### src/rtl/seq_det_pkg.sv
// Shared constants and helpers for the programmable serial pattern detector.
package seq_det_pkg;

    localparam int unsigned MAX_W_LIMIT = 32;
    localparam int unsigned MIN_LEN     = 2;

    // A length is usable only if it is at least MIN_LEN and fits the history register.
    function automatic bit len_legal(input int unsigned len, input int unsigned max_w);
        return (len >= MIN_LEN) && (len <= max_w);
    endfunction

    // Mask with the low 'len' bits set; callers truncate it to their own history width.
    function automatic logic [MAX_W_LIMIT-1:0] len_mask(input int unsigned len);
        logic [MAX_W_LIMIT-1:0] m;
        m = '0;
        for (int unsigned i = 0; i < MAX_W_LIMIT; i++) begin
            m[i] = (i < len);
        end
        return m;
    endfunction

endpackage

### src/rtl/seq_sat_counter.sv
// Saturating up-counter; a synchronous clear beats a simultaneous increment.
module seq_sat_counter
    import seq_det_pkg::*;
#(
    parameter int unsigned CNT_W = 16
) (
    input  logic             clk,
    input  logic             reset,
    input  logic             clr,
    input  logic             inc,
    output logic [CNT_W-1:0] count
);

    logic [CNT_W-1:0] count_q;

    // Count up on inc, hold at all-ones, clear has priority.
    always_ff @(posedge clk or posedge reset) begin
        if (reset) begin
            count_q <= '0;
        end else if (clr) begin
            count_q <= '0;
        end else if (inc && (count_q != {CNT_W{1'b1}})) begin
            count_q <= count_q + CNT_W'(1);
        end
    end

    assign count = count_q;

endmodule

### src/rtl/param_seq_detector.sv
// Runtime-programmable serial bit-pattern detector with overlap control,
// per-bit valid qualifier and a saturating match counter.
module param_seq_detector
    import seq_det_pkg::*;
#(
    parameter int unsigned MAX_W = 8,
    parameter int unsigned CNT_W = 16
) (
    input  logic                         clk,
    input  logic                         reset,
    input  logic                         cfg_load,
    input  logic [MAX_W-1:0]             cfg_pattern,
    input  logic [$clog2(MAX_W+1)-1:0]   cfg_len,
    input  logic                         cfg_overlap,
    input  logic                         din_valid,
    input  logic                         din,
    input  logic                         cnt_clr,
    output logic                         armed,
    output logic                         match,
    output logic [CNT_W-1:0]             match_count
);

    localparam int unsigned LEN_W = $clog2(MAX_W + 1);

    // Latched configuration
    logic [MAX_W-1:0] pat_q;
    logic [LEN_W-1:0] len_q;
    logic             ovl_q;
    logic             armed_q;

    // Detection state
    logic [MAX_W-1:0] hist_q;
    logic [LEN_W-1:0] fill_q;
    logic             match_q;

    // Next-state terms for a data edge
    logic             data_edge;
    logic [MAX_W-1:0] hist_n;
    logic [LEN_W-1:0] fill_n;
    logic [MAX_W-1:0] cmp_mask;
    logic             window_eq;
    logic             hit;

    // Compute the shifted history, fill level and hit decision for this edge.
    always_comb begin
        data_edge = armed_q & din_valid & ~cfg_load;
        // Shifting the whole register drops the oldest bit; newest bit lands at [0].
        hist_n    = (hist_q << 1) | MAX_W'(din);
        fill_n    = (fill_q >= len_q) ? len_q : (fill_q + LEN_W'(1));
        cmp_mask  = MAX_W'(len_mask(32'(len_q)));
        window_eq = (((hist_n ^ pat_q) & cmp_mask) == '0);
        hit       = data_edge && (fill_n == len_q) && window_eq;
    end

    // Configuration registers; armed only for a legal length.
    always_ff @(posedge clk or posedge reset) begin
        if (reset) begin
            pat_q   <= '0;
            len_q   <= '0;
            ovl_q   <= 1'b0;
            armed_q <= 1'b0;
        end else if (cfg_load) begin
            pat_q   <= cfg_pattern;
            len_q   <= cfg_len;
            ovl_q   <= cfg_overlap;
            armed_q <= len_legal(32'(cfg_len), MAX_W);
        end
    end

    // History shift register and fill level; a non-overlapping hit consumes its bits.
    always_ff @(posedge clk or posedge reset) begin
        if (reset) begin
            hist_q <= '0;
            fill_q <= '0;
        end else if (cfg_load) begin
            hist_q <= '0;
            fill_q <= '0;
        end else if (data_edge) begin
            hist_q <= hist_n;
            fill_q <= (hit && !ovl_q) ? '0 : fill_n;
        end
    end

    // Registered one-cycle match pulse; hit already excludes load and idle edges.
    always_ff @(posedge clk or posedge reset) begin
        if (reset) begin
            match_q <= 1'b0;
        end else begin
            match_q <= hit;
        end
    end

    seq_sat_counter #(
        .CNT_W (CNT_W)
    ) u_match_counter (
        .clk   (clk),
        .reset (reset),
        .clr   (cnt_clr),
        .inc   (hit),
        .count (match_count)
    );

    assign armed = armed_q;
    assign match = match_q;

endmodule

### config.mk
export PLATFORM = asap7
export DESIGN_NAME = param_seq_detector
export DESIGN_NICKNAME = d
export VERILOG_FILES = /design/src/rtl/seq_det_pkg.sv /design/src/rtl/seq_sat_counter.sv /design/src/rtl/param_seq_detector.sv
export SDC_FILE = /design/constraint.sdc
export NUM_CORES = 1
export LEC_CHECK = 0
export ABC_AREA = 1
export BUFFER_PORTS_ARGS = -buffer_cell BUFx4_ASAP7_75t_R
export CAP_MARGIN = 15
export CORE_MARGIN = 1.2
export CORE_UTILIZATION = 50
export CORNER = BC
export DETAILED_ROUTE_END_ITERATION = 6
export GPL_TIMING_DRIVEN = 0
export PLACE_DENSITY = 0.71
export SYNTH_ARGS = -nofsm -noshare
export SYNTH_HDL_FRONTEND = slang
export SYNTH_SLANG_ARGS = --single-unit
### constraint.sdc
# times in ps, capacitances in fF
create_clock -name clk -period 280 [get_ports clk]
set_input_delay 14 -clock clk [delete_from_list [all_inputs] [get_ports clk]]
set_output_delay 14 -clock clk [all_outputs]
set_load 0.5 [all_outputs]
==> results of run 1 <==
[layer usage]
metal	GRT usage [%]	vias to the layer above	share of wire, %
M2	16.7	1719	41
M1	-	1236	-
M5	1.76	0	3.0
M7	0	-	0
M3	14.6	139	50
M6	0	0	0
M4	1.57	28	6.8
[layout make-up]
| cell class | instances | area, um^2 |
|---|---|---|
| Clock inverter | 2 | 0.190 |
| Multi-Input combinational cell | 218 | 25.2 |
| Sequential cell | 42 | 15.9 |
| Tie cell | 42 | 1.84 |
| Inverter | 56 | 2.71 |
| Buffer | 15 | 2.36 |
| Tap cell | 70 | 2.04 |
| Fill cell | 495 | 33.1 |
| Clock buffer | 6 | 0.598 |
| Timing Repair Buffer | 71 | 6.40 |
[how the worst max path moves through the flow]
stage / startpoint / end / slack, ps / cells past startpoint
finish: len_q[0]$_DFFE_PP0P_ / u_match_counter.count[1]$_DFFE_PP0P_ / 15 / 11
CTS: len_q[0]$_DFFE_PP0P_ / u_match_counter.count[2]$_DFFE_PP0P_ / 17 / 11
global placement: len_q[0]$_DFFE_PP0P_ / u_match_counter.count[2]$_DFFE_PP0P_ / 25 / 11
global route: len_q[0]$_DFFE_PP0P_ / u_match_counter.count[14]$_DFFE_PP0P_ / 3 / 11
floorplan: fill_q[2]$_DFFE_PP0P_ / u_match_counter.count[0]$_DFFE_PP0P_ / 47 / 10
detailed placement: len_q[0]$_DFFE_PP0P_ / u_match_counter.count[2]$_DFFE_PP0P_ / 24 / 11
[Yosys cell counts, drive strengths merged (3+ instances only)]
master     number  area share (%)
INV            56             5.9
AND2            4            0.76
AO21           21             4.0
OA21            5             1.1
AND3            8             1.8
NAND2          35             7.9
XOR2           10             3.5
NAND3           8             4.2
XNOR2           5             1.7
BUF            15             5.1
AND4            3            0.66
OAI21          30             7.6
NOR2           56              12
AOI21          19             4.8
AO22            8             2.3
DFFASRHQN      42              34
[repair_timing]
item | 4_1_cts | 5_1_grt
hold buffers | 34 | 0
endpoints found under the setup margin | 0 | 0
endpoints found under the hold margin | 34 | 0
[where the power goes]
group	switching, mW	internal [mW]
sequential	0.00969	0.154
combinational	0.0926	0.0759
clock	0.0832	0.0544
total	0.186	0.284
[worst max-delay path: cells and delay by family, from the launching register on]
family                 cells  cell delay [ps]
buffers and inverters      2               50
AOI/OAI and AO/OA          4               60
DFF                        1               65
and+or+nand+nor            5               68
[kinds of logic after synthesis]
kind of cell | after synthesis | synth area share, %
AO/OA/AOI/OAI | 86 | 20.8
XOR/XNOR | 15 | 5.27
buffers and inverters | 71 | 11.0
flip-flops | 42 | 34.4
other | 1 | 0.0946
AND/OR/NAND/NOR | 117 | 28.5
[flip-flops by register name (all words and copies together) (netlist names)]
name	count
u_match_counter.count	16
pat_q	8
match	1
ovl_q	1
len_q	4
armed	1
fill_q	4
hist_q	7
[metrics by stage]
stage	power (mW)	instance area, um^2	util, %	setup WS (ps)
finish	0.469	57.3	63.4	14.8
global route	0.486	57.3	63.4	3.22
CTS	0.472	57.3	63.4	17.3
detailed placement	0.326	54.0	59.8	23.5
global placement	0.323	53.6	59.4	24.9
floorplan	0.300	48.0	-	47.0
==> impl_metrics.yaml, run 1 <==
outcome:
  status: "finished, final reports clean"
timing:
  fin_crit_sh_pct: 94.7
  tns_ps: 0
  skew_ps: 4.62
  worst_slew_pin_slew_ps: 100
  finalSetupViolations: 0
  min_period_ps: 265
  slew_headroom_pct: 68.7
  rsz0062_at_grt: "no"
  maxSlewViolCount: 0
  timing.hold.ws_ps: 2.99
  hold_viol_final: 0
  fmax_mhz: 3770
critical_path:
  rr_worst_depth: 11
  required_ps: 308
  crit_path_end_kind: "flop"
  timing.rr.start: "len_q[0]$_DFFE_PP0P_"
  worstSetupStartpointType: "flop"
  worstPathMaxFanout: 10
  cp_slowest_cell: "DFFASRHQNx1"
  r2r_end: "u_match_counter.count[1]$_DFFE_PP0P_"
  slowest_delay_ps: 65
  cpMostUsedCell: "OAI21x1"
  worstPathCellList: "INVx1, NAND2x1, OAI21x1, OAI21x1, NOR2x1, AOI21x1, NAND2x2, NOR3x2, BUFx6f, OAI21x1, NAND2x2"
  path_class: "reg -> reg"
  arrival_ps: 293
  r2r_slack_ps: 15
route:
  wl_per_cell_um: 1.53
  route.m3.wl_um: 397
  m4_length_um: 54
  wirelength_m2_um: 324
  drtPass1Iterations: 3
  dr.first_iter.drc_count: 49
  antenna_left: 0
  wirelength_um: 800
  routed-via-count: 3122
  vias_per_cell: 5.98
  route.detailed.drc: 0
global_route:
  track_usage_pct: 7.12
  overflow: 0
  grt_max_degree: 16
  grt_pass1_vias: 3078
  grt_pass1_wl_mm: 1.41
power_and_ir_drop:
  max-vdd-ir-drop_v: 0.00317
  p_leak_nw: 30.9
  p_per_area_nw_per_um2: 8200
final_layout:
  fin_cells: 522
  diodes: 0
  mostFrequentLayoutCells: "NOR2x1, INVx1, BUFx2"
  drive_above_1_share_pct: 35.0
  area_delta_synth_final_pct: 23.8
  nets: 470
floorplanning:
  coreArea_um2: 90.3
  dieArea_um2: 144
  rows: 35
  die_w_um: 12.0
  io_pins: 37
  chipHeight_um: 12.0
  start_util_pct: 51.2
worst_hold_path:
  min-delay-start: "cfg_len[0]"
  hp-class: "in -> reg"
  hold_path_end: "armed$_DFFE_PP0P_"
  hold_path_depth: 4
clocking:
  htreeDepth: 2
  insertion_delay_ps: 42
  tritoncts: "built"
  numCtsBuffers: 5
  clockBufferDepth: 2
  cts.repair.resized: 0
  clock-sinks: 42
  post-cts-setup-buffers: 0
  cts.clk_slew.worst_paths_ps: 32
  cts-root-buf: "BUFx2"
synthesis:
  synth.distinct_cells: 36
  syn_area_um2: 46.2
  postSynthCellCount: 332
  async_reset_ff_share_pct: 100
  yosysSeqAreaShare_pct: 34.4
  avgSynthCellArea_um2: 0.139
  ys_ff_latch: 42
  synth_ff_type: "DFFASRHQNx1"
  synth_warnings: 1
flow_run:
  cap_viol_max_count: 0
place:
  dp_hpwl_um: 617
  routabilityCongestion: 0.563
  portBuffers: 35
  dp.cells: 480
(Power assumes the default switching activity.)
==> run 2: changes to the inputs <==
Settings changed: CTS_BUF_LIST set to BUFx8_ASAP7_75t_R, SLEW_MARGIN set to 20.
==> run 2 against run 1 <==
Net effect: clock power is 25% higher; routed wire length is 0.75% lower; sequential share of layout area is 0.52 points higher; critical path depth stayed put; critical path type unchanged; highest routed layer unchanged.
==> impl_metrics.yaml, run 2 (synthesis gave the netlist of run 1 again) <==
outcome:
  status: "finished, final reports clean"
power_and_ir_drop:
  p_per_area_nw_per_um2: 8900
  p_clk_share_pct: 34.6
  p_switching_mw: 0.187
  p_int_mw: 0.313
  p_seq_share_pct: 32.8
  combPwrFrac_pct: 32.5
  p_leak_nw: 30.4
  max-vdd-ir-drop_v: 0.00376
  p_sw_share_pct: 37.4
timing:
  worst_slew_pin_slew_ps: 101
  hold_viol_final: 0
  finalSetupViolations: 0
  min_period_ps: 260
  rsz0062_at_grt: "no"
  skew_ps: 1.95
  fin_crit_sh_pct: 93.0
  fin_ws_ps: 19.7
  slew_headroom_pct: 68.6
  tns_ps: 0
  fmax_mhz: 3840
  maxSlewViolCount: 0
route:
  wirelength_um: 794
  route.detailed.drc: 0
  routed-via-count: 3037
  antenna_left: 0
  drtPass1Iterations: 2
  dr.first_iter.drc_count: 68
  wl_per_cell_um: 1.58
  vias_per_cell: 6.04
clocking:
  tritoncts: "built"
  cts.clk_slew.worst_paths_ps: 13
  numCtsBuffers: 5
  cts-root-buf: "BUFx8"
  post-cts-setup-buffers: 0
  htreeDepth: 2
  ctsHoldBuffers: 15
  insertion_delay_ps: 37
  cts.repair.resized: 0
  clock-sinks: 42
  clockBufferDepth: 2
floorplanning:
  chipHeight_um: 12.0
  coreArea_um2: 90.3
  rows: 35
  die_w_um: 12.0
  start_util_pct: 51.2
  io_pins: 37
  dieArea_um2: 144
global_route:
  grt_max_degree: 16
  overflow: 0
  track_usage_pct: 7.07
  grt_pass1_vias: 2968
  grt_pass1_wl_mm: 1.38
place:
  routabilityCongestion: 0.563
  dp_hpwl_um: 617
  preCtsSetupSlack_ps: 23.5
  portBuffers: 35
final_layout:
  diodes: 0
  mostFrequentLayoutCells: "NOR2x1, INVx1, DFFASRHQNx1, TIEHIx1, BUFx4"
  largest_reg_flops: 16
  fill_cells: 504
  nets: 451
  drive_above_1_share_pct: 32.1
  area_delta_synth_final_pct: 21.6
critical_path:
  arrival_ps: 284
  worstSetupStartpointType: "flop"
  worstPathMaxFanout: 10
  crit_path_end_kind: "flop"
  path_class: "reg -> reg"
  required_ps: 304
worst_hold_path:
  hp-class: "in -> reg"
flow_run:
  cap_viol_max_count: 0
==> run 2: changes by cell type in the layout (fill, tap and decap cells not counted) <==
cell    previous run  this run
BUFx12             1         0
BUFx8              0         5
BUFx2             43        19
INVx2              9        10
==> run 2: power by group through the flow <==
stage / Combinational [mW] / Clock, mW / Sequential, mW
after global placement: 0.155 / 0 / 0.168
after CTS: 0.163 / 0.177 / 0.165
after floorplan: 0.133 / 0 / 0.167
after global routing: 0.171 / 0.182 / 0.165
after detailed placement: 0.158 / 0 / 0.168
final: 0.163 / 0.173 / 0.164
==> run 2: worst max-delay path, cell delays in order, from the launching register on <==
cell	delay, ps
DFFASRHQNx1	61
INVx1	30
NAND2x1	17
OAI21x1	9
OAI21x1	24
NOR2x1	17
AOI21x1	15
NAND2x2	10
NOR3x2	14
BUFx6f	20
OAI21x1	12
NAND2x2	10
==> run 2: per-stage QoR <==
stage / util [%] / instances / area [um^2] / total power [mW] / hold slack, ps
3_5_place_dp: 59.8 / 480 / 54.0 / 0.326 / 33.0
3_3_place_gp: 59.4 / 478 / 53.6 / 0.323 / 32.7
4_1_cts: 62.2 / 503 / 56.2 / 0.505 / 1.44
5_1_grt: 62.2 / 503 / 56.2 / 0.518 / 2.36
6_report: 62.2 / 503 / 56.2 / 0.500 / 2.01
2_1_floorplan: - / 373 / 48.0 / 0.300 / 15.9
==> run 2: path summary, 6_finish.rpt <==
path | startpoint | to | slack [ps] | cells past startpoint
max in group asynchronous | reset | u_match_counter.count[15]$_DFFE_PP0P_ | 219 | 3
min reg2reg | ovl_q$_DFFE_PP0P_ | fill_q[3]$_DFFE_PP0P_ | 50 | 2
min | cfg_load | armed$_DFFE_PP0P_ | 2 | 3
min in group asynchronous | reset | u_match_counter.count[0]$_DFFE_PP0P_ | 3 | 2
max reg2reg | len_q[0]$_DFFE_PP0P_ | u_match_counter.count[1]$_DFFE_PP0P_ | 20 | 11
max | len_q[0]$_DFFE_PP0P_ | u_match_counter.count[1]$_DFFE_PP0P_ | 20 | 11
==> run 2: layout make-up <==
class | instances | area (um^2) | share of cell area (%)
Buffer | 15 | 2.36 | 4.20
Clock buffer | 5 | 0.875 | 1.56
Clock inverter | 3 | 0.248 | 0.441
Inverter | 56 | 2.71 | 4.82
Multi-Input combinational cell | 218 | 25.2 | 44.8
Sequential cell | 42 | 15.9 | 28.3
Tap cell | 70 | 2.04 | 3.63
Tie cell | 42 | 1.84 | 3.27
Timing Repair Buffer | 52 | 5.02 | 8.92
==> run 2: layer usage <==
layer	vias up	GRT usage, %	wire length, um
M7	-	0	0
M6	0	0	0
M5	0	2.45	30
M4	28	1.62	50
M3	119	14.1	391
M2	1691	16.3	322
M1	1199	-	-
==> run 3: changes to the inputs <==
Settings changed: CORE_ASPECT_RATIO set to 0.8.
==> run 3 against run 2 <==
Net effect: global-route usage is 0.10 points lower; total power shrank 0.42%; hold slack better by 0.11 ps; critical path depth is the same; die area grew 0.20%; register-to-register slack barely moved.
==> impl_metrics.yaml, run 3 (synthesis gave the netlist of run 1 again) <==
timing:
  finalSetupViolations: 0
  min_period_ps: 261
  timing.hold.ws_ps: 2.11
  tns_ps: 0
  fin_crit_sh_pct: 93.2
  fin_ws_ps: 19.1
  rsz0062_at_grt: "no"
  fmax_mhz: 3830
  worst_slew_pin_slew_ps: 64.9
  slew_headroom_pct: 79.7
  skew_ps: 2.73
  hold_viol_final: 0
  maxSlewViolCount: 0
final_layout:
  drive_above_1_share_pct: 32.4
  nets: 453
  area_delta_synth_final_pct: 21.4
  diodes: 0
  largest_reg_flops: 16
  stdcell_area_um2: 56.1
  mostFrequentLayoutCells: "NOR2x1, INVx1, DFFASRHQNx1, TIEHIx1, BUFx4"
  fill_cells: 475
  final_core_util_pct: 62.7
clocking:
  insertion_delay_ps: 37
  cts.clk_slew.worst_paths_ps: 15
  clockBufferDepth: 2
  cts.repair.resized: 0
  numCtsBuffers: 5
  post-cts-setup-buffers: 0
  tritoncts: "built"
  htreeDepth: 2
  clock-sinks: 42
  ctsHoldBuffers: 16
  cts-root-buf: "BUFx8"
critical_path:
  crit_path_end_kind: "flop"
  worstSetupStartpointType: "flop"
  cpMostUsedCell: "OAI21x1"
  worstPathMaxFanout: 10
  arrival_ps: 284
  slowest_delay_ps: 61
  path_class: "reg -> reg"
  cp_slowest_cell: "DFFASRHQNx1"
  worstPathCellList: "INVx1, NAND2x1, OAI21x1, OAI21x1, NOR2x1, AOI21x1, NAND2x2, NOR3x2, BUFx6f, OAI21x1, NAND2x2"
  required_ps: 303
floorplanning:
  dieArea_um2: 145
  coreArea_um2: 89.5
  rows: 31
  start_util_pct: 51.7
  io_pins: 37
  die_w_um: 13.2
  chipHeight_um: 11
route:
  wirelength_um: 796
  dr.first_iter.drc_count: 62
  antenna_left: 0
  wl_per_cell_um: 1.60
  drtPass1Iterations: 2
  routed-via-count: 3073
  route.detailed.drc: 0
  vias_per_cell: 6.18
power_and_ir_drop:
  max-vdd-ir-drop_v: 0.00541
  p_per_area_nw_per_um2: 8880
  p_leak_nw: 30.5
global_route:
  overflow: 0
  grt_pass1_wl_mm: 1.35
  grt_max_degree: 15
  track_usage_pct: 6.97
  grt_pass1_vias: 2860
place:
  preCtsSetupSlack_ps: 25.5
  portBuffers: 35
  routabilityCongestion: 0.554
  post_dp_cell_area_um2: 53.8
  dp_hpwl_um: 637
worst_hold_path:
  hp-class: "in -> reg"
outcome:
  status: "finished, final reports clean"
flow_run:
  cap_viol_max_count: 0
## run 3: layout make-up
type | instances | area [um^2] | area share [%]
clock buffers | 5 | 0.875 | 1.56
flip-flops and latches | 42 | 15.9 | 28.4
clock inverters | 3 | 0.233 | 0.416
multi-input cells | 218 | 25.2 | 44.9
tie cells | 42 | 1.84 | 3.27
inverters | 56 | 2.71 | 4.83
well taps | 62 | 1.81 | 3.22
plain buffers | 15 | 2.36 | 4.21
repair buffers | 54 | 5.18 | 9.22
## run 3: critical path, delay by kind of cell, from the launching register on
family / cells / cell delay, ps
flops: 1 / 61
compound gates: 4 / 60
simple gates: 5 / 68
buf+inv: 2 / 49
## run 3: final timing paths
kind | from | endpoint | slack (ps) | cells past startpoint
max in group asynchronous | reset | fill_q[0]$_DFFE_PP0P_ | 208 | 5
setup reg to reg | len_q[0]$_DFFE_PP0P_ | u_match_counter.count[2]$_DFFE_PP0P_ | 19 | 11
hold / removal | cfg_load | armed$_DFFE_PP0P_ | 2 | 3
min in group asynchronous | reset | u_match_counter.count[3]$_DFFE_PP0P_ | 7 | 3
setup / recovery | len_q[0]$_DFFE_PP0P_ | u_match_counter.count[2]$_DFFE_PP0P_ | 19 | 11
hold reg to reg | pat_q[0]$_DFFE_PP0P_ | pat_q[0]$_DFFE_PP0P_ | 51 | 2
## run 3: routing by layer
| layer | vias to the layer above | GRT usage, % | part of all wire, % | routed length (um) |
|---|---|---|---|---|
| M7 | - | 0 | 0 | 0 |
| M6 | 0 | 0 | 0 | 0 |
| M5 | 0 | 1.27 | 2.3 | 18 |
| M4 | 25 | 1.85 | 8.0 | 64 |
| M3 | 142 | 12.8 | 45 | 361 |
| M2 | 1705 | 18.1 | 44 | 352 |
| M1 | 1201 | - | - | - |
## run 3: report_power, final
| part | switching (mW) | total, mW | internal [mW] | leakage (nW) |
|---|---|---|---|---|
| sequential | 0.00982 | 0.164 | 0.155 | 4.42 |
| combinational | 0.0907 | 0.163 | 0.0720 | 25.2 |
| clock | 0.0843 | 0.171 | 0.0870 | 0.924 |
## run 3: per-stage QoR
step	cells	total power, mW
2_1_floorplan	373	0.300
3_3_place_gp	470	0.323
3_5_place_dp	473	0.326
4_1_cts	497	0.501
5_1_grt	497	0.514
6_report	497	0.498
